**src/rtl/sc_imem_boot_loader.sv**
```systemverilog
// rtl/sc_imem_boot_loader.sv - boot loader that fills instruction memory from a byte stream
// Holds the CPU stalled until N little-endian words have been written from address 0 upward.
module sc_imem_boot_loader #(
    parameter int ADDR_WIDTH     = 10,
    parameter int TIMEOUT_CYCLES = 0
) (
    input  logic                  clk,
    input  logic                  reset,
    input  logic                  reload,
    input  logic                  in_valid,
    input  logic [7:0]            in_data,
    output logic                  in_ready,
    output logic                  imem_wr_en,
    output logic [ADDR_WIDTH-1:0] imem_wr_addr,
    output logic [31:0]           imem_wr_data,
    output logic                  cpu_run,
    output logic                  load_done,
    output logic                  load_error,
    output logic [ADDR_WIDTH:0]   words_loaded
);
    localparam logic [32:0] DEPTH = 33'(1) << ADDR_WIDTH;

    typedef enum logic [1:0] {S_LEN, S_DATA, S_DONE, S_ERR} state_t;

    state_t      state;
    logic [1:0]  byte_cnt;
    logic [23:0] shift;
    logic [31:0] word_count;
    logic [31:0] idle_cnt;
    logic [31:0] full;
    logic        accept;
    logic        idle_active;
    logic        timed_out;

    assign in_ready    = (state == S_LEN || state == S_DATA) && !reload;
    assign accept      = in_valid && in_ready;
    assign full        = {in_data, shift};
    // The idle clock only runs once a load has actually started.
    assign idle_active = (state == S_DATA) || (state == S_LEN && byte_cnt != 2'd0);
    assign timed_out   = (TIMEOUT_CYCLES != 0) && idle_active && !accept
                         && (idle_cnt == 32'(TIMEOUT_CYCLES - 1));

    always_ff @(posedge clk or negedge reset) begin
        if (!reset) begin
            state        <= S_LEN;
            byte_cnt     <= 2'd0;
            shift        <= '0;
            word_count   <= '0;
            idle_cnt     <= '0;
            imem_wr_en   <= 1'b0;
            imem_wr_addr <= '0;
            imem_wr_data <= '0;
            cpu_run      <= 1'b0;
            load_done    <= 1'b0;
            load_error   <= 1'b0;
            words_loaded <= '0;
        end else if (reload) begin
            state        <= S_LEN;
            byte_cnt     <= 2'd0;
            shift        <= '0;
            word_count   <= '0;
            idle_cnt     <= '0;
            imem_wr_en   <= 1'b0;
            imem_wr_addr <= '0;
            imem_wr_data <= '0;
            cpu_run      <= 1'b0;
            load_done    <= 1'b0;
            load_error   <= 1'b0;
            words_loaded <= '0;
        end else begin
            imem_wr_en <= 1'b0;
            if (accept) begin
                idle_cnt <= '0;
            end else if (idle_active) begin
                idle_cnt <= idle_cnt + 32'd1;
            end

            case (state)
                S_LEN: begin
                    if (timed_out) begin
                        state      <= S_ERR;
                        load_error <= 1'b1;
                    end else if (accept) begin
                        shift    <= full[31:8];
                        byte_cnt <= byte_cnt + 2'd1;
                        if (byte_cnt == 2'd3) begin
                            word_count <= full;
                            if (full == 32'd0 || {1'b0, full} > DEPTH) begin
                                state      <= S_ERR;
                                load_error <= 1'b1;
                            end else begin
                                state <= S_DATA;
                            end
                        end
                    end
                end
                S_DATA: begin
                    // Release the CPU only after the last write pulse has been seen.
                    if (imem_wr_en && 32'(words_loaded) == word_count) begin
                        state     <= S_DONE;
                        cpu_run   <= 1'b1;
                        load_done <= 1'b1;
                    end else if (timed_out) begin
                        state      <= S_ERR;
                        load_error <= 1'b1;
                    end else if (accept) begin
                        shift    <= full[31:8];
                        byte_cnt <= byte_cnt + 2'd1;
                        if (byte_cnt == 2'd3) begin
                            imem_wr_en   <= 1'b1;
                            imem_wr_addr <= words_loaded[ADDR_WIDTH-1:0];
                            imem_wr_data <= full;
                            words_loaded <= words_loaded + (ADDR_WIDTH + 1)'(1);
                        end
                    end
                end
                default: begin
                end
            endcase
        end
    end
endmodule

```
**config.mk**
```make
export PLATFORM = ihp-sg13g2
export DESIGN_NAME = sc_imem_boot_loader
export DESIGN_NICKNAME = d
export VERILOG_FILES = /design/src/rtl/sc_imem_boot_loader.sv
export SDC_FILE = /design/constraint.sdc
export NUM_CORES = 1
export LEC_CHECK = 0
export BUFFER_PORTS_ARGS = -buffer_cell sg13g2_buf_2
export CELL_PAD_IN_SITES_DETAIL_PLACEMENT = 1
export CELL_PAD_IN_SITES_GLOBAL_PLACEMENT = 2
export CORE_MARGIN = 20
export CORE_UTILIZATION = 43
export DETAILED_ROUTE_END_ITERATION = 8
export GPL_TIMING_DRIVEN = 0
export PLACE_DENSITY = 0.95
export REMOVE_ABC_BUFFERS = 1
export SYNTH_ARGS = -nofsm -noshare
export SYNTH_HDL_FRONTEND = slang
export SYNTH_SLANG_ARGS = --single-unit
export TNS_END_PERCENT = 10
```
**constraint.sdc**
```tcl
create_clock -name clk -period 3.9 [get_ports clk]
set_clock_uncertainty 0.15 [all_clocks]
set_input_delay 0.585 -clock clk [delete_from_list [all_inputs] [get_ports clk]]
set_output_delay 0.585 -clock clk [all_outputs]
set_load 0.01 [all_outputs]
```
**ihp-sg13g2_excerpts/config.mk**
```make
# From ihp-sg13g2/config.mk (excerpt)
# The design's config.mk overrides what is set with ?=.
export DONT_USE_CELLS += \
sg13g2_lgcp_1 \
sg13g2_sighold \
sg13g2_slgcp_1 \
sg13g2_dfrbp_2
export IO_PLACER_V ?= Metal2
export IO_PLACER_H ?= Metal3
export CORE_MARGIN ?= 17.5
export PLACE_DENSITY ?= 0.65
export MIN_ROUTING_LAYER    ?= Metal2
export MAX_ROUTING_LAYER    ?= Metal5
```
**ihp-sg13g2_excerpts/tech.lef**
```lef
# From ihp-sg13g2/lef/sg13g2_tech.lef (excerpt)
LAYER Metal1
  TYPE ROUTING ;
  DIRECTION HORIZONTAL ;
  PITCH 0.42 ;
  WIDTH 0.16 ;
END Metal1
LAYER Metal2
  TYPE ROUTING ;
  DIRECTION VERTICAL ;
  PITCH 0.48 ;
  WIDTH 0.20 ;
END Metal2
LAYER Metal3
  TYPE ROUTING ;
  DIRECTION HORIZONTAL ;
  PITCH 0.42 ;
  WIDTH 0.20 ;
END Metal3
LAYER Metal4
  TYPE ROUTING ;
  DIRECTION VERTICAL ;
  PITCH 0.48 ;
  WIDTH 0.20 ;
END Metal4
LAYER Metal5
  TYPE ROUTING ;
  DIRECTION HORIZONTAL ;
  PITCH 0.42 ;
  WIDTH 0.20 ;
END Metal5
# From ihp-sg13g2/lef/sg13g2_stdcell.lef (excerpt)
SITE CoreSite
  CLASS CORE ;
  SIZE 0.48 BY 3.78 ;
END CoreSite
```
**ihp-sg13g2_excerpts/setRC.tcl**
```tcl
# From ihp-sg13g2/setRC.tcl (excerpt)
# kohm/um and pF/um, for estimates until the routed wires are extracted.
set_layer_rc -layer Metal2 -resistance 2.53519E-03 -capacitance 1.69121E-04
set_layer_rc -layer Metal3 -resistance 1.54329E-03 -capacitance 1.82832E-04
set_layer_rc -layer Metal4 -resistance 6.31424E-04 -capacitance 1.66454E-04
set_layer_rc -layer Metal5 -resistance 6.84051E-04 -capacitance 8.57431E-05
set_wire_rc -signal -resistance 2.07259E-03 -capacitance 1.73072E-04
set_wire_rc -clock -resistance 2.48603E-03 -capacitance 1.44812E-04
```
**ihp-sg13g2_excerpts/cells.lib**
```liberty
/* Parts of the Liberty data used for synthesis and timing (excerpt, values as in the source).
   Cells: for some kinds of gate, the type with the most total area after synthesis of the first
   run. It also covers part of the worst setup path after layout of the first run. Some of that
   path's arcs have their delay table, with only the index points near the path's slews and loads.
   Everything else is left out. */
/* ihp-sg13g2/lib/sg13g2_stdcell_typ_1p20V_25C.lib */
library (sg13g2_stdcell_typ_1p20V_25C) {
  delay_model : table_lookup;
  capacitive_load_unit (1,pf);
  leakage_power_unit : "1pW";
  time_unit : "1ns";
  voltage_unit : "1V";
  input_threshold_pct_fall : 50;
  input_threshold_pct_rise : 50;
  nom_temperature : 25;
  nom_voltage : 1.2;
  output_threshold_pct_fall : 50;
  output_threshold_pct_rise : 50;
  slew_lower_threshold_pct_fall : 20;
  slew_lower_threshold_pct_rise : 20;
  slew_upper_threshold_pct_fall : 80;
  slew_upper_threshold_pct_rise : 80;
  operating_conditions (sg13g2_stdcell_typ_1p20V_25C) {
    process : 1;
    temperature : 25;
    voltage : 1.2;
  }
  lu_table_template (TIMING_DELAY_7x7ds1) {
    variable_1 : input_net_transition;
    variable_2 : total_output_net_capacitance;
  }
  cell (sg13g2_a21oi_1) {
    area : 9.072;
    cell_leakage_power : 114.477;
    pin (Y) {
      direction : "output";
      function : "!((A1*A2)+B1)";
    }
    pin (A1) {
      direction : "input";
      capacitance : 0.00301392;
    }
    pin (A2) {
      direction : "input";
      capacitance : 0.00304949;
    }
    pin (B1) {
      direction : "input";
      capacitance : 0.00287829;
    }
  }
  cell (sg13g2_buf_1) {
    area : 7.2576;
    pin (X) {
      direction : "output";
      function : "A";
      timing () {
        related_pin : "A";
        timing_sense : positive_unate;
        timing_type : combinational;
        cell_rise (TIMING_DELAY_7x7ds1) {
          index_1 ("0.0966, 0.174, 0.3294");
          index_2 ("0.0234, 0.039, 0.0648, 0.108");
          values ( \
            "0.149228, 0.192875, 0.26469, 0.385024", \
            "0.170779, 0.214343, 0.286279, 0.406452", \
            "0.202704, 0.246186, 0.317797, 0.437829" \
          );
        }
      }
    }
    pin (A) {
      direction : "input";
      capacitance : 0.00226339;
    }
  }
  cell (sg13g2_dfrbpq_1) {
    area : 48.9888;
    cell_leakage_power : 510.516;
    pin (Q) {
      direction : "output";
      function : "IQ";
      timing () {
        related_pin : "CLK";
        timing_sense : non_unate;
        timing_type : rising_edge;
        cell_fall (TIMING_DELAY_7x7ds1) {
          index_1 ("0.0186, 0.0966, 0.174");
          index_2 ("0.001, 0.0234");
          values ( \
            "0.154285, 0.209118", \
            "0.191894, 0.246853", \
            "0.217177, 0.272107" \
          );
        }
      }
    }
    pin (CLK) {
      direction : "input";
      capacitance : 0.00276968;
    }
    pin (D) {
      direction : "input";
      capacitance : 0.00141962;
    }
    pin (RESET_B) {
      direction : "input";
      capacitance : 0.00508666;
    }
    ff (IQ,IQN) {
      clear : "RESET_B'";
      clocked_on : "CLK";
      next_state : "D";
    }
  }
  cell (sg13g2_mux2_1) {
    area : 18.144;
    cell_leakage_power : 246.339;
    pin (X) {
      direction : "output";
      function : "(!S*A0)+(S*A1)";
    }
    pin (A0) {
      direction : "input";
      capacitance : 0.00278055;
    }
    pin (A1) {
      direction : "input";
      capacitance : 0.00288461;
    }
    pin (S) {
      direction : "input";
      capacitance : 0.00505031;
    }
  }
  cell (sg13g2_nand2_1) {
    area : 7.2576;
    cell_leakage_power : 81.2456;
    pin (Y) {
      direction : "output";
      function : "!(A*B)";
    }
    pin (A) {
      direction : "input";
      capacitance : 0.00288593;
    }
    pin (B) {
      direction : "input";
      capacitance : 0.00297812;
    }
  }
  cell (sg13g2_nand4_1) {
    area : 10.8864;
    pin (Y) {
      direction : "output";
      function : "!(A*B*C*D)";
      timing () {
        related_pin : "D";
        timing_sense : negative_unate;
        timing_type : combinational;
        cell_fall (TIMING_DELAY_7x7ds1) {
          index_1 ("0.0966, 0.174");
          index_2 ("0.001, 0.0234");
          values ( \
            "0.108794, 0.289985", \
            "0.1265, 0.313436" \
          );
        }
      }
    }
    pin (A) {
      direction : "input";
      capacitance : 0.00287103;
    }
    pin (B) {
      direction : "input";
      capacitance : 0.00301034;
    }
    pin (C) {
      direction : "input";
      capacitance : 0.00302907;
    }
    pin (D) {
      direction : "input";
      capacitance : 0.00299934;
    }
  }
  cell (sg13g2_nor4_2) {
    area : 21.7728;
    pin (Y) {
      direction : "output";
      function : "!(A+B+C+D)";
      timing () {
        related_pin : "A";
        timing_sense : negative_unate;
        timing_type : combinational;
        cell_rise (TIMING_DELAY_7x7ds1) {
          index_1 ("0.0186, 0.0966, 0.174");
          index_2 ("0.001, 0.0468");
          values ( \
            "0.111204, 0.386114", \
            "0.13666, 0.41212", \
            "0.153314, 0.431654" \
          );
        }
      }
    }
    pin (A) {
      direction : "input";
      capacitance : 0.00575888;
    }
    pin (B) {
      direction : "input";
      capacitance : 0.00571716;
    }
    pin (C) {
      direction : "input";
      capacitance : 0.00567206;
    }
    pin (D) {
      direction : "input";
      capacitance : 0.00553397;
    }
  }
  cell (sg13g2_or3_1) {
    area : 12.7008;
    pin (X) {
      direction : "output";
      function : "(A+B+C)";
      timing () {
        related_pin : "B";
        timing_sense : positive_unate;
        timing_type : combinational;
        cell_fall (TIMING_DELAY_7x7ds1) {
          index_1 ("0.0966, 0.174, 0.3294");
          index_2 ("0.001, 0.0234, 0.039");
          values ( \
            "0.156272, 0.231527, 0.269774", \
            "0.177169, 0.254006, 0.292505", \
            "0.209146, 0.28931, 0.328312" \
          );
        }
      }
    }
    pin (A) {
      direction : "input";
      capacitance : 0.00259423;
    }
    pin (B) {
      direction : "input";
      capacitance : 0.00252763;
    }
    pin (C) {
      direction : "input";
      capacitance : 0.00240308;
    }
  }
}
```
**Use of the excerpt's cells after synthesis of the first run**

Cells by type:

| cell | number | total area (um^2) |
|---|---|---|
| dfrbpq_1 | 116 | 5682.7 |
| nand2_1 | 123 | 892.7 |
| a21oi_1 | 64 | 580.6 |
| mux2_1 | 23 | 417.3 |
| buf_1 | 20 | 145.2 |
| nor4_2 | 3 | 65.3 |
| nand4_1 | 5 | 54.4 |
| or3_1 | 3 | 38.1 |
| other types (25) | 200 | 2289.8 |
| all cells | 557 | 10166.1 |

**Worst setup path after layout of the first run, arc by arc**

With extracted wires. A load is pins plus wire; the timer also models wire resistance, so a delay can differ from the table's value at that load.

- Path type: reg2reg
- Clock arrival at the launching flip-flop: 0.3588 ns

Arc by arc:

| cell | arc | edges | wire delay to the input (ns) | input slew (ns) | load (pF) | cell delay (ns) | output arrival (ns) |
|---|---|---|---|---|---|---|---|
| dfrbpq_1 | CLK -> Q | rise -> fall | 0.0000 | 0.0233 | 0.0175 | 0.1968 | 0.5556 |
| nor4_2 | A -> Y | fall -> rise | 0.0003 | 0.0616 | 0.0054 | 0.1520 | 0.7079 |
| nand4_1 | D -> Y | rise -> fall | 0.0001 | 0.1093 | 0.0178 | 0.2481 | 0.9561 |
| or3_1 | B -> X | fall -> fall | 0.0002 | 0.2235 | 0.0132 | 0.2298 | 1.1861 |
| o21ai_1 | A1 -> Y | fall -> rise | 0.0001 | 0.0672 | 0.0253 | 0.2566 | 1.4428 |
| buf_1 | A -> X | rise -> rise | 0.0007 | 0.2764 | 0.0402 | 0.2376 | 1.6811 |
| buf_1 | A -> X | rise -> rise | 0.0018 | 0.1696 | 0.0527 | 0.2507 | 1.9336 |
| buf_1 | A -> X | rise -> rise | 0.0014 | 0.2194 | 0.0407 | 0.2278 | 2.1629 |
| nand3b_1 | C -> Y | rise -> fall | 0.0007 | 0.1715 | 0.0046 | 0.1253 | 2.2889 |
| o21ai_1 | B1 -> Y | fall -> rise | 0.0000 | 0.0738 | 0.0033 | 0.0524 | 2.3413 |

- Arrival: 2.3413 ns
- Data required time: 3.9784 ns
- Path slack: 1.6371 ns

==> results_dict.tcl, run 1 <==
set metrics [dict create \
    yosysSeqAreaShare_pct 55.9 \
    yosys.cell_types.count 33 \
    max-slew-margin-rel_pct 89.0 \
    p_clk_share_pct 49.9 \
    fmax_mhz 442 \
    routedWlPerCell_um 31.4 \
    cellPowerDensity_mw_per_mm2 280 \
    core_area_mm2 0.0226 \
    grt-ovfl-total 0 \
    r2r_end "imem_wr_data[29]" \
    maximum_vdd_drop_v 0.00353 \
    cts.repair.resized 0 \
    die_area_mm2 0.0375 \
    critical_path_cell_count 9 \
    grt_antenna_before_repair 0 \
    die_w_um 194 \
    dominant_delay_contributor_by_cell_family_on_the_critical_path "simple AND/OR/NAND/NOR gates" \
    hold_path_end "load_error" \
    groute.usage.overall_pct 8.28 \
    p_leak_nw 664 \
    synth_area_mm2 0.0102 \
    pre_cts_ws_ns 1.54 \
    critical-path-max-stage-delay_ns 0.26 \
    dr_wl_metal3_um 9270 \
    drv_cap 0 \
    post-route-period-util_pct 58.0 \
    clockBufferDepth 3 \
    avgViaCountPerCell 6.29 \
    multi_input_comb_area_mm2 0.00377 \
    initial_utilization_pct 44.9 \
    final.min_clock_period_ns 2.26 \
    postPlaceCellArea_mm2 0.0107 \
    layout_setup_ws_ns 1.64 \
    rows 39 \
    via_count 4534 \
    clk-insertion-delay-late_ns 0.36 \
    finish.net_count 723 \
    clk_pin_slew_ns 0.02 \
    power_frac_comb_pct 2.5 \
    detail_route.wirelength_um 22700 \
    critical_path.endpoint_type "flop" \
    drc_violation_count_after_routing 0 \
    timing.hold.worst.class "reg2reg" \
    n_antenna_cell 0 \
    postSynthRegisterBits 116 \
    syn_to_final_growth_pct 20.4 \
    timing.critical_path.fanout_max 8 \
    ys.warnings.count 1 \
    cts_inserted_buffers 49 \
    setup_tns_ns 0 \
    place.gp.congestion 0.506 \
    net_sw_share_pct 16.0 \
    worstMarginPinSlew_ns 0.276 \
    outcome "complete, but fails checks" \
    tritoncts "built" \
    startpoint_to_endpoint_class_of_the_critical_path "reg2reg" \
    drt_pre_antenna_iters 4 \
    rsz_0062_raised_after_global_routing "no" \
    post-layout-total-power_mw 3.43 \
    holdCritStartpoint "load_error" \
    hold_buffers 0 \
    die_height_um 194 \
    critical_path.slowest_cell "o21ai_1" \
    drt-metal2-wl_um 13000 \
    timing.reg2reg.worst_path_depth 9 \
    fanout_violations 1 \
    place.port_buffers 69 \
    crit_top_cell "buf_1" \
    hold_path_depth 2 \
    place.detailed.hpwl_um 16700 \
    cts.sink_count 116 \
    maxSlewViolCount 0 \
    metal4WireLength_um 319 \
    power_dissipated_by_switching_net_loads_mw 0.550 \
    h-tree-depth 5 \
    seqPwrFrac_pct 47.7 \
    cp.required_ns 3.98 \
    grt_max_degree 17 \
    finalSetupViolCount 0 \
    ioPinCount 70 \
    drt_iter0_drc 189 \
    worstPathCellList "nor4_2 > nand4_1 > or3_1 > o21ai_1 > buf_1 > buf_1 > buf_1 > nand3b_1 > o21ai_1" \
    ff_latch_area_mm2 0.00568 \
    nWellTaps 0 \
    cell_internal_pwr_mw 2.88 \
    syn_inst 557 \
    clock_tree.root_cell "buf_8" \
    rr_startpoint "word_count[13]" \
    global_route_wire_length_before_repair_um 35300 \
    postCtsSetupBuffers 0 \
    finalCoreUtilization_pct 54.0 \
    r2r_setup_slack_ns 1.64 \
    drive_gt1_share_pct 18.7 \
    crit_path_start_kind "flop" \
    synthesized_area_per_cell_um2 18.3 \
    final_hold_viol_count 0 \
    failed_checks "max-fanout violations" \
    drt.antenna.violating_nets 0 \
    fillers 1465 \
    crit_arrival_ns 2.34 \
    vias_in_the_first_global_route 4878 \
    final_design_area_no_fill_mm2 0.0122 \
    timing.critical_path.buf_inv 3 \
]
Yosys cell counts:
library cell,number,area share (%)
mux2_1,23,4.1
buf_4,9,1.3
nand2_1,123,8.8
a21oi_2,3,0.43
dlygate4sd2_1,1,0.14
nand2_2,9,0.96
nor2_1,21,1.5
or2_1,1,0.089
nor4_2,3,0.64
xnor2_1,1,0.14
nand2b_1,18,1.6
xor2_1,13,1.9
nor4_1,10,1.1
o21ai_1,27,2.4
a221oi_1,2,0.29
or3_1,3,0.37
nand4_1,5,0.54
nor3_1,4,0.36
a21oi_1,64,5.7
a21o_1,2,0.25
buf_8,9,2.1
inv_1,5,0.27
or4_1,1,0.14
buf_16,4,1.8
nand3_1,16,1.4
and2_1,1,0.089
nand3b_1,8,1.0
nor2b_1,30,2.7
nor2b_2,1,0.12
and4_2,1,0.16
buf_1,20,1.4
dfrbpq_1,116,56
and3_1,3,0.37
power groups by stage:
stage / Sequential (mW) / Combinational, mW / Clock [mW]
6_report: 1.63 / 0.0843 / 1.71
5_1_grt: 1.63 / 0.0919 / 1.79
4_1_cts: 1.63 / 0.0845 / 1.72
3_5_place_dp: 1.65 / 0.0833 / 0
3_3_place_gp: 1.65 / 0.0700 / 0
2_1_floorplan: 1.64 / 0.0298 / 0
cells by family (layout without fill, tap and decap cells):
| kind of cell | Yosys count | after routing | share of synthesized area [%] |
|---|---|---|---|
| compound gates | 98 | 98 | 9.08 |
| buf+inv | 48 | 212 | 7.00 |
| simple gates | 258 | 258 | 21.9 |
| flops | 116 | 116 | 55.9 |
| xor+xnor | 14 | 14 | 2.00 |
| mux | 23 | 23 | 4.10 |
registers in the layout, summed over array words and instances, names as in the netlist:
| register | flops |
|---|---|
| imem_wr_addr | 10 |
| load_done | 1 |
| byte_cnt | 2 |
| word_count | 32 |
| load_error | 1 |
| words_loaded | 11 |
| shift | 24 |
| imem_wr_en | 1 |
| imem_wr_data | 32 |
| state | 2 |
worst max-delay path by stage:
stage | startpoint | endpoint | slack, ns
6_report | word_count[13] | imem_wr_data[29] | 1.64
5_1_grt | words_loaded[3] | imem_wr_data[29] | 1.40
4_1_cts | words_loaded[3] | imem_wr_data[29] | 1.59
3_5_place_dp | in_valid | imem_wr_data[14] | 1.54
3_3_place_gp | word_count[14] | imem_wr_data[23] | 0.60
2_1_floorplan | words_loaded[4] | imem_wr_data[24] | 1.44
through the flow:
stage               instances  hold slack, ns
global route              721           0.165
floorplan                 514           0.121
detailed placement        660           0.136
global placement          583           0.134
finish                    721           0.141
CTS                       721           0.143
layout by cell type, fill, tap and decap left out:
cell type / synthesis / layout
or4_1: 1 / 1
nand2b_1: 18 / 18
or3_1: 3 / 3
and2_1: 1 / 1
nand2_1: 123 / 123
nor2b_1: 30 / 30
o21ai_1: 27 / 27
buf_16: 4 / 16
or2_1: 1 / 1
nor3_1: 4 / 4
nor2b_2: 1 / 1
and3_1: 3 / 3
a221oi_1: 2 / 2
xnor2_1: 1 / 1
buf_2: 0 / 69
buf_1: 20 / 77
and4_2: 1 / 1
nor4_2: 3 / 3
a21oi_2: 3 / 3
nand3_1: 16 / 16
nand3b_1: 8 / 8
inv_1: 5 / 17
nor4_1: 10 / 10
dfrbpq_1: 116 / 116
xor2_1: 13 / 13
nand2_2: 9 / 9
mux2_1: 23 / 23
nand4_1: 5 / 5
a21o_1: 2 / 2
buf_8: 9 / 33
nor2_1: 21 / 21
a21oi_1: 64 / 64
area by class of cell:
cell class	instances	share of cell area, %
Inverter	5	0.222
Multi-Input combinational cell	393	30.8
Sequential cell	116	46.4
Clock buffer	49	12.3
Clock inverter	12	0.534
Timing Repair Buffer	146	9.68
tightest hold or removal path: stages, from the launching register on:
cell	delay, ns
dfrbpq_1	0.17
inv_1	0.03
o21ai_1	0.05
metal layers:
metal   part of all wire [%]  vias up  track usage [%]
Metal2                    58     2172             21.9
Metal5                  0.18        -                0
Metal1                     -     2290                -
Metal4                   1.4        4           0.0239
Metal3                    41       68             12.3
(Power assumes the default switching activity.)
==> run 2: changes to the inputs <==
--- a/config.mk
+++ b/config.mk
@@ -9,10 +9,10 @@
 export CELL_PAD_IN_SITES_DETAIL_PLACEMENT = 1
 export CELL_PAD_IN_SITES_GLOBAL_PLACEMENT = 2
 export CORE_MARGIN = 20
-export CORE_UTILIZATION = 43
+export CORE_UTILIZATION = 40
 export DETAILED_ROUTE_END_ITERATION = 8
 export GPL_TIMING_DRIVEN = 0
-export PLACE_DENSITY = 0.95
+export PLACE_DENSITY = 0.9
 export REMOVE_ABC_BUFFERS = 1
 export SYNTH_ARGS = -nofsm -noshare
 export SYNTH_HDL_FRONTEND = slang
==> constraint.sdc (replaced) <==
create_clock -name clk -period 2.3 [get_ports clk]
set_clock_uncertainty 0.15 [all_clocks]
set_input_delay 0.345 -clock clk [delete_from_list [all_inputs] [get_ports clk]]
set_output_delay 0.345 -clock clk [all_outputs]
set_load 0.01 [all_outputs]
==> run 2 against run 1 <==
  * The flow still finishes with violations (max-fanout violations)
  * Register-to-register slack lost 1.4 ns
  * Critical path depth grew 1
  * Core utilization shrank 4.1 points
  * First-iteration DRC count shrank 24%
  * Non-clock buffer count grew 1
  * Sequential share of layout area shrank 0.24 points
  * Via count shrank 2.9%
  * Combinational power grew 72%
  * Count of clock-buffer cells in the layout is the same
  * Clock power grew 70%
  * Final cell count grew 0.14%
  * Die area grew 5.9%
  * Critical endpoint is now imem_wr_data[25]
  * Highest routed layer is now Metal4
==> results_dict.tcl, run 2 (synthesis gave the netlist of run 1 again) <==
set metrics [dict create \
    max-slew-margin-rel_pct 89.9 \
    postCtsSetupBuffers 0 \
    clock_tree.root_cell "buf_8" \
    drt_iter0_drc 143 \
    clk-insertion-delay-late_ns 0.38 \
    layout_setup_ws_ns 0.203 \
    place.gp.congestion 0.496 \
    core_area_mm2 0.0246 \
    outcome "complete, but fails checks" \
    registers_with_the_highest_flip_flop_counts "imem_wr_data x32, word_count x32, shift x24" \
    dp.cells 655 \
    worstMarginPinSlew_ns 0.253 \
    critical_path.slowest_cell "buf_1" \
    failed_checks "max-fanout violations" \
    finalSetupViolCount 0 \
    worstPathCellList "buf_1 > xor2_1 > nor4_2 > nand3_1 > o21ai_1 > buf_1 > buf_1 > buf_1 > nand3b_1 > o21ai_1" \
    place.detailed.hpwl_um 16300 \
    fillers 1618 \
    via_count 4401 \
    maximum_vdd_drop_v 0.00591 \
    post-route-period-util_pct 91.2 \
    tritoncts "built" \
    ff_latch_area_mm2 0.00568 \
    fmax_mhz 477 \
    die_height_um 199 \
    grt-ovfl-total 0 \
    cts_inserted_buffers 49 \
    drt-metal2-wl_um 12800 \
    drive_gt1_share_pct 18.8 \
    groute.usage.overall_pct 7.75 \
    multi_input_comb_area_mm2 0.00377 \
    fanout_violations 1 \
    drt.antenna.violating_nets 0 \
    cts.sink_count 116 \
    timing.critical_path.buf_inv 4 \
    crit_path_start_kind "flop" \
    h-tree-depth 5 \
    ioPinCount 70 \
    rsz_0062_raised_after_global_routing "no" \
    global_route_wire_length_before_repair_um 34800 \
    cp.required_ns 2.39 \
    dominant_delay_contributor_by_cell_family_on_the_critical_path "buffers and inverters" \
    cellPowerDensity_mw_per_mm2 473 \
    metal4WireLength_um 205 \
    timing.hold.worst.class "in2reg" \
    routedWlPerCell_um 30.9 \
    nWellTaps 0 \
    crit_top_cell "buf_1" \
    timing.critical_path.fanout_max 8 \
    grt_antenna_before_repair 0 \
    finish.net_count 724 \
    final_hold_viol_count 0 \
    holdCritStartpoint "in_data[0]" \
    post-layout-total-power_mw 5.82 \
    dr_wl_metal3_um 9240 \
    initial_utilization_pct 41.3 \
    n_antenna_cell 0 \
    grt_max_degree 17 \
    syn_to_final_growth_pct 21.0 \
    hold_ws_ns 0.0348 \
    critical_path.endpoint_type "flop" \
    p_leak_nw 786 \
    clockBufferDepth 3 \
    mostFrequentLayoutCell "nand2_1" \
    fin_cells 722 \
    vias_in_the_first_global_route 4878 \
    place.port_buffers 69 \
    detail_route.wirelength_um 22300 \
    clk_pin_slew_ns 0.02 \
    final.min_clock_period_ns 2.10 \
    drc_violation_count_after_routing 0 \
    die_w_um 199 \
    critical-path-max-stage-delay_ns 0.24 \
    maxSlewViolCount 0 \
    startpoint_to_endpoint_class_of_the_critical_path "reg2reg" \
    rows 41 \
    cp-startpoint "words_loaded[3]" \
    avgViaCountPerCell 6.10 \
    die_area_mm2 0.0398 \
    pre_cts_ws_ns 0.168 \
    crit_arrival_ns 2.19 \
    drt_pre_antenna_iters 4 \
    rr_startpoint "words_loaded[3]" \
    drv_cap 0 \
    layout_common_cells "123 x nand2_1, 116 x dfrbpq_1, 71 x buf_1" \
]
==> run 2: worst reg2reg max path, delay by kind of cell (launching register included) <==
family	cells	stage delay [ns]
buffers and inverters	4	0.87
and+or+nand+nor	3	0.46
AOI/OAI and AO/OA	2	0.19
DFF	1	0.18
xor gates and xnor gates	1	0.12
==> run 2: final timing paths <==
check | to | depth (start not counted) | slack, ns
setup reg to reg | imem_wr_data[25] | 10 | 0.20
setup / recovery | imem_wr_data[25] | 10 | 0.20
hold reg to reg | load_error | 2 | 0.14
max in group asynchronous | imem_wr_data[2] | 4 | 1.21
hold / removal | word_count[24] | 3 | 0.03
min in group asynchronous | word_count[24] | 2 | 0.20
==> run 2: repair_timing <==
item / in CTS / in global routing
hold buffers: 0 / 6
gates resized for setup: 0 / 1
setup endpoints to repair: 0 / 2
hold endpoints to repair: 0 / 6
==> run 2: through the flow <==
stage               cell area [µm²]  TNS [ns]  utilization, %
global route                  12300         0            50.0
global placement              10100    -45.15            41.1
floorplan                      9480     -4.51               -
detailed placement            10600         0            43.2
CTS                           12200         0            49.5
finish                        12300         0            50.0
==> run 2: report_power, final <==
group          internal, mW  total, mW  switching, mW
combinational        0.0550      0.145         0.0898
clock                  2.07       2.91          0.830
sequential             2.76       2.77         0.0129
==> run 2: final cells by class <==
type                            instances  share of cell area (%)
Sequential cell                       116                    46.2
Multi-Input combinational cell        393                    30.7
Clock buffer                           49                    12.2
Timing Repair Buffer                  147                    10.1
Clock inverter                         12                   0.531
Inverter                                5                   0.221
==> run 2: layer usage <==
layer / global-route usage (%) / vias to the layer above / part of all wire [%]
Metal2: 20.4 / 2075 / 58
Metal3: 11.6 / 37 / 41
Metal4: 0 / 0 / 0.92
Metal1: - / 2289 / -
Metal5: 0 / - / 0
==> run 3: changes to the inputs <==
--- a/config.mk
+++ b/config.mk
@@ -10,11 +10,13 @@
 export CELL_PAD_IN_SITES_GLOBAL_PLACEMENT = 2
 export CORE_MARGIN = 20
 export CORE_UTILIZATION = 40
+export CTS_BUF_LIST = sg13g2_buf_16
 export DETAILED_ROUTE_END_ITERATION = 8
 export GPL_TIMING_DRIVEN = 0
 export PLACE_DENSITY = 0.9
 export REMOVE_ABC_BUFFERS = 1
+export SLEW_MARGIN = 40
 export SYNTH_ARGS = -nofsm -noshare
 export SYNTH_HDL_FRONTEND = slang
 export SYNTH_SLANG_ARGS = --single-unit
-export TNS_END_PERCENT = 10
+export TNS_END_PERCENT = 30
==> run 3 against run 2 <==
  * The run still ends with max-fanout violations unresolved
  * Largest cell class unchanged
  * Via count grew 0.23%
  * Critical path type unchanged
  * Register-to-register slack is essentially flat
  * Worst hold slack gained 0.058 ns
  * Core utilization grew 2.5 points
  * First-iteration DRC count grew 22%
  * Sequential power is essentially flat
  * Wire length grew 2.9%
  * Combinational power shrank 3%
  * Non-clock buffer count shrank 6
  * Count of clock-buffer cells in the layout is the same
==> results_dict.tcl, run 3 (synthesis gave the netlist of run 1 again) <==
set metrics [dict create \
    outcome "complete, but fails checks" \
    failed_checks "max-fanout violations" \
    ioPinCount 70 \
    via_count 4411 \
    grt-ovfl-total 0 \
    place.gp.congestion 0.496 \
    final_hold_viol_count 0 \
    postPlaceCellArea_mm2 0.0106 \
    die_height_um 199 \
    groute.layer.metal3.usage_pct 11.6 \
    cts_inserted_buffers 49 \
    grt_util_metal2_pct 21.4 \
    finish.net_count 718 \
    hold_path_end "word_count[26]" \
    layout_setup_ws_ns 0.204 \
    pre_cts_ws_ns 0.168 \
    r2r_end "shift[14]" \
    grt_antenna_before_repair 0 \
    max-slew-margin-rel_pct 88.6 \
    fanout_violations 1 \
    final_design_area_no_fill_mm2 0.0129 \
    hold_path_depth 3 \
    vias_in_the_first_global_route 4880 \
    crit_path_start_kind "flop" \
    detail_route.wirelength_um 22900 \
    finalCoreUtilization_pct 52.5 \
    drv_cap 0 \
    maxSlewViolCount 0 \
    drive_gt1_share_pct 19.1 \
    drc_violation_count_after_routing 0 \
    timing.critical_path.fanout_max 8 \
    multi_input_comb_area_mm2 0.00377 \
    fmax_mhz 477 \
    timing.reg2reg.worst_path_depth 9 \
    routedWlPerCell_um 32.0 \
    syn_to_final_growth_pct 27.1 \
    cts.sink_count 116 \
    drt.antenna.violating_nets 0 \
    layout_common_cells "123 x nand2_1, 116 x dfrbpq_1, 71 x buf_2" \
    tritoncts "built" \
    drt_iter0_drc 175 \
    fillers 1575 \
    core_area_mm2 0.0246 \
    grtUsagemetal4_pct 0.0338 \
    startpoint_to_endpoint_class_of_the_critical_path "reg2reg" \
    n_antenna_cell 0 \
    place.port_buffers 69 \
    mostFrequentLayoutCell "nand2_1" \
    global_route_wire_length_before_repair_um 35500 \
    grt_max_degree 17 \
    rsz_0062_raised_after_global_routing "no" \
    ff_latch_area_mm2 0.00568 \
    timing.hold.worst.class "in2reg" \
    die_w_um 199 \
    worstMarginPinSlew_ns 0.285 \
    clk-insertion-delay-late_ns 0.30 \
    holdCritStartpoint "in_data[2]" \
    post-route-period-util_pct 91.1 \
    h-tree-depth 5 \
    groute.usage.overall_pct 7.96 \
    r2r_setup_slack_ns 0.20 \
    finalSetupViolCount 0 \
    die_area_mm2 0.0398 \
    fin_cells 716 \
    cp.required_ns 2.32 \
    cellPowerDensity_mw_per_mm2 543 \
    rows 41 \
    dp.cells 655 \
    clk_pin_slew_ns 0.02 \
    p_leak_nw 766 \
    hold_buffers 0 \
    maximum_vdd_drop_v 0.00521 \
    nWellTaps 0 \
    clockBufferDepth 3 \
    crit_arrival_ns 2.11 \
    registers_with_the_highest_flip_flop_counts "imem_wr_data x32, word_count x32, shift x24" \
    avgViaCountPerCell 6.16 \
    rr_startpoint "words_loaded[3]" \
    initial_utilization_pct 41.3 \
    final.min_clock_period_ns 2.10 \
    drt_pre_antenna_iters 4 \
    place.detailed.hpwl_um 16300 \
    clock_tree.root_cell "buf_16" \
    globalRoute.busiestLayer "Metal2" \
    critical_path.endpoint_type "flop" \
]
[run 3: cell types whose count changed in the layout (fill, tap and decap cells not counted)]
cell	before	now
buf_1	71	70
buf_2	70	71
dlygate4sd3_1	6	0
buf_8	33	0
buf_16	16	49
[run 3: worst max path at each step]
stage | from | to | slack (ns) | depth (start not counted)
3_3_place_gp | word_count[14] | imem_wr_data[23] | -1.06 | 6
6_report | words_loaded[3] | shift[14] | 0.20 | 9
4_1_cts | word_count[13] | imem_wr_data[23] | 0.12 | 9
2_1_floorplan | words_loaded[4] | imem_wr_data[24] | -0.16 | 6
3_5_place_dp | words_loaded[3] | imem_wr_data[31] | 0.17 | 10
5_1_grt | word_count[19] | imem_wr_data[29] | 0.01 | 9
[run 3: worst max-delay path, cell delays in order (launching register included)]
cell,delay (ns)
dfrbpq_1,0.18
buf_1,0.19
xor2_1,0.13
nor4_2,0.15
and3_1,0.19
a21o_1,0.12
buf_1,0.19
buf_1,0.26
buf_1,0.22
mux2_1,0.19
[run 3: report_power, final]
group	internal, mW	total (mW)	switching, mW
Sequential	2.76	2.77	0.0133
Clock	3.09	4.11	1.01
Combinational	0.0496	0.140	0.0904
Total	5.90	7.02	1.11
[run 3: metal layers]
layer | wire length (µm) | share of wire, % | vias up
Metal2 | 13300 | 58 | 2085
Metal4 | 283 | 1.2 | 0
Metal5 | 0 | 0 | -
Metal3 | 9380 | 41 | 47
Metal1 | - | - | 2279
[run 3: what timing repair did]
action | 4_1_cts | 5_1_grt
endpoints found under the setup margin | 0 | 8
endpoints found under the hold margin | 0 | 0
gates resized for setup | 0 | 2
setup buffers | 0 | 0
[run 3: metrics by stage]
stage | setup TNS [ns] | hold slack (ns) | power [mW]
final | 0 | 0.0933 | 7.02
after global routing | 0 | 0.0246 | 7.18
after CTS | 0 | 0.0854 | 7.05
after detailed placement | 0 | 0.136 | 2.93
after global placement | -45.15 | 0.134 | 2.92
after floorplan | -4.51 | 0.121 | 2.84
[run 3: layout make-up]
cell class                 count  share of cell area (%)
clock inverter                12                   0.505
clock buffer                  49                    17.2
sequential                   116                    44.0
timing repair buffer         141                    8.92
multi-input combinational    393                    29.2
inverter                       5                   0.211
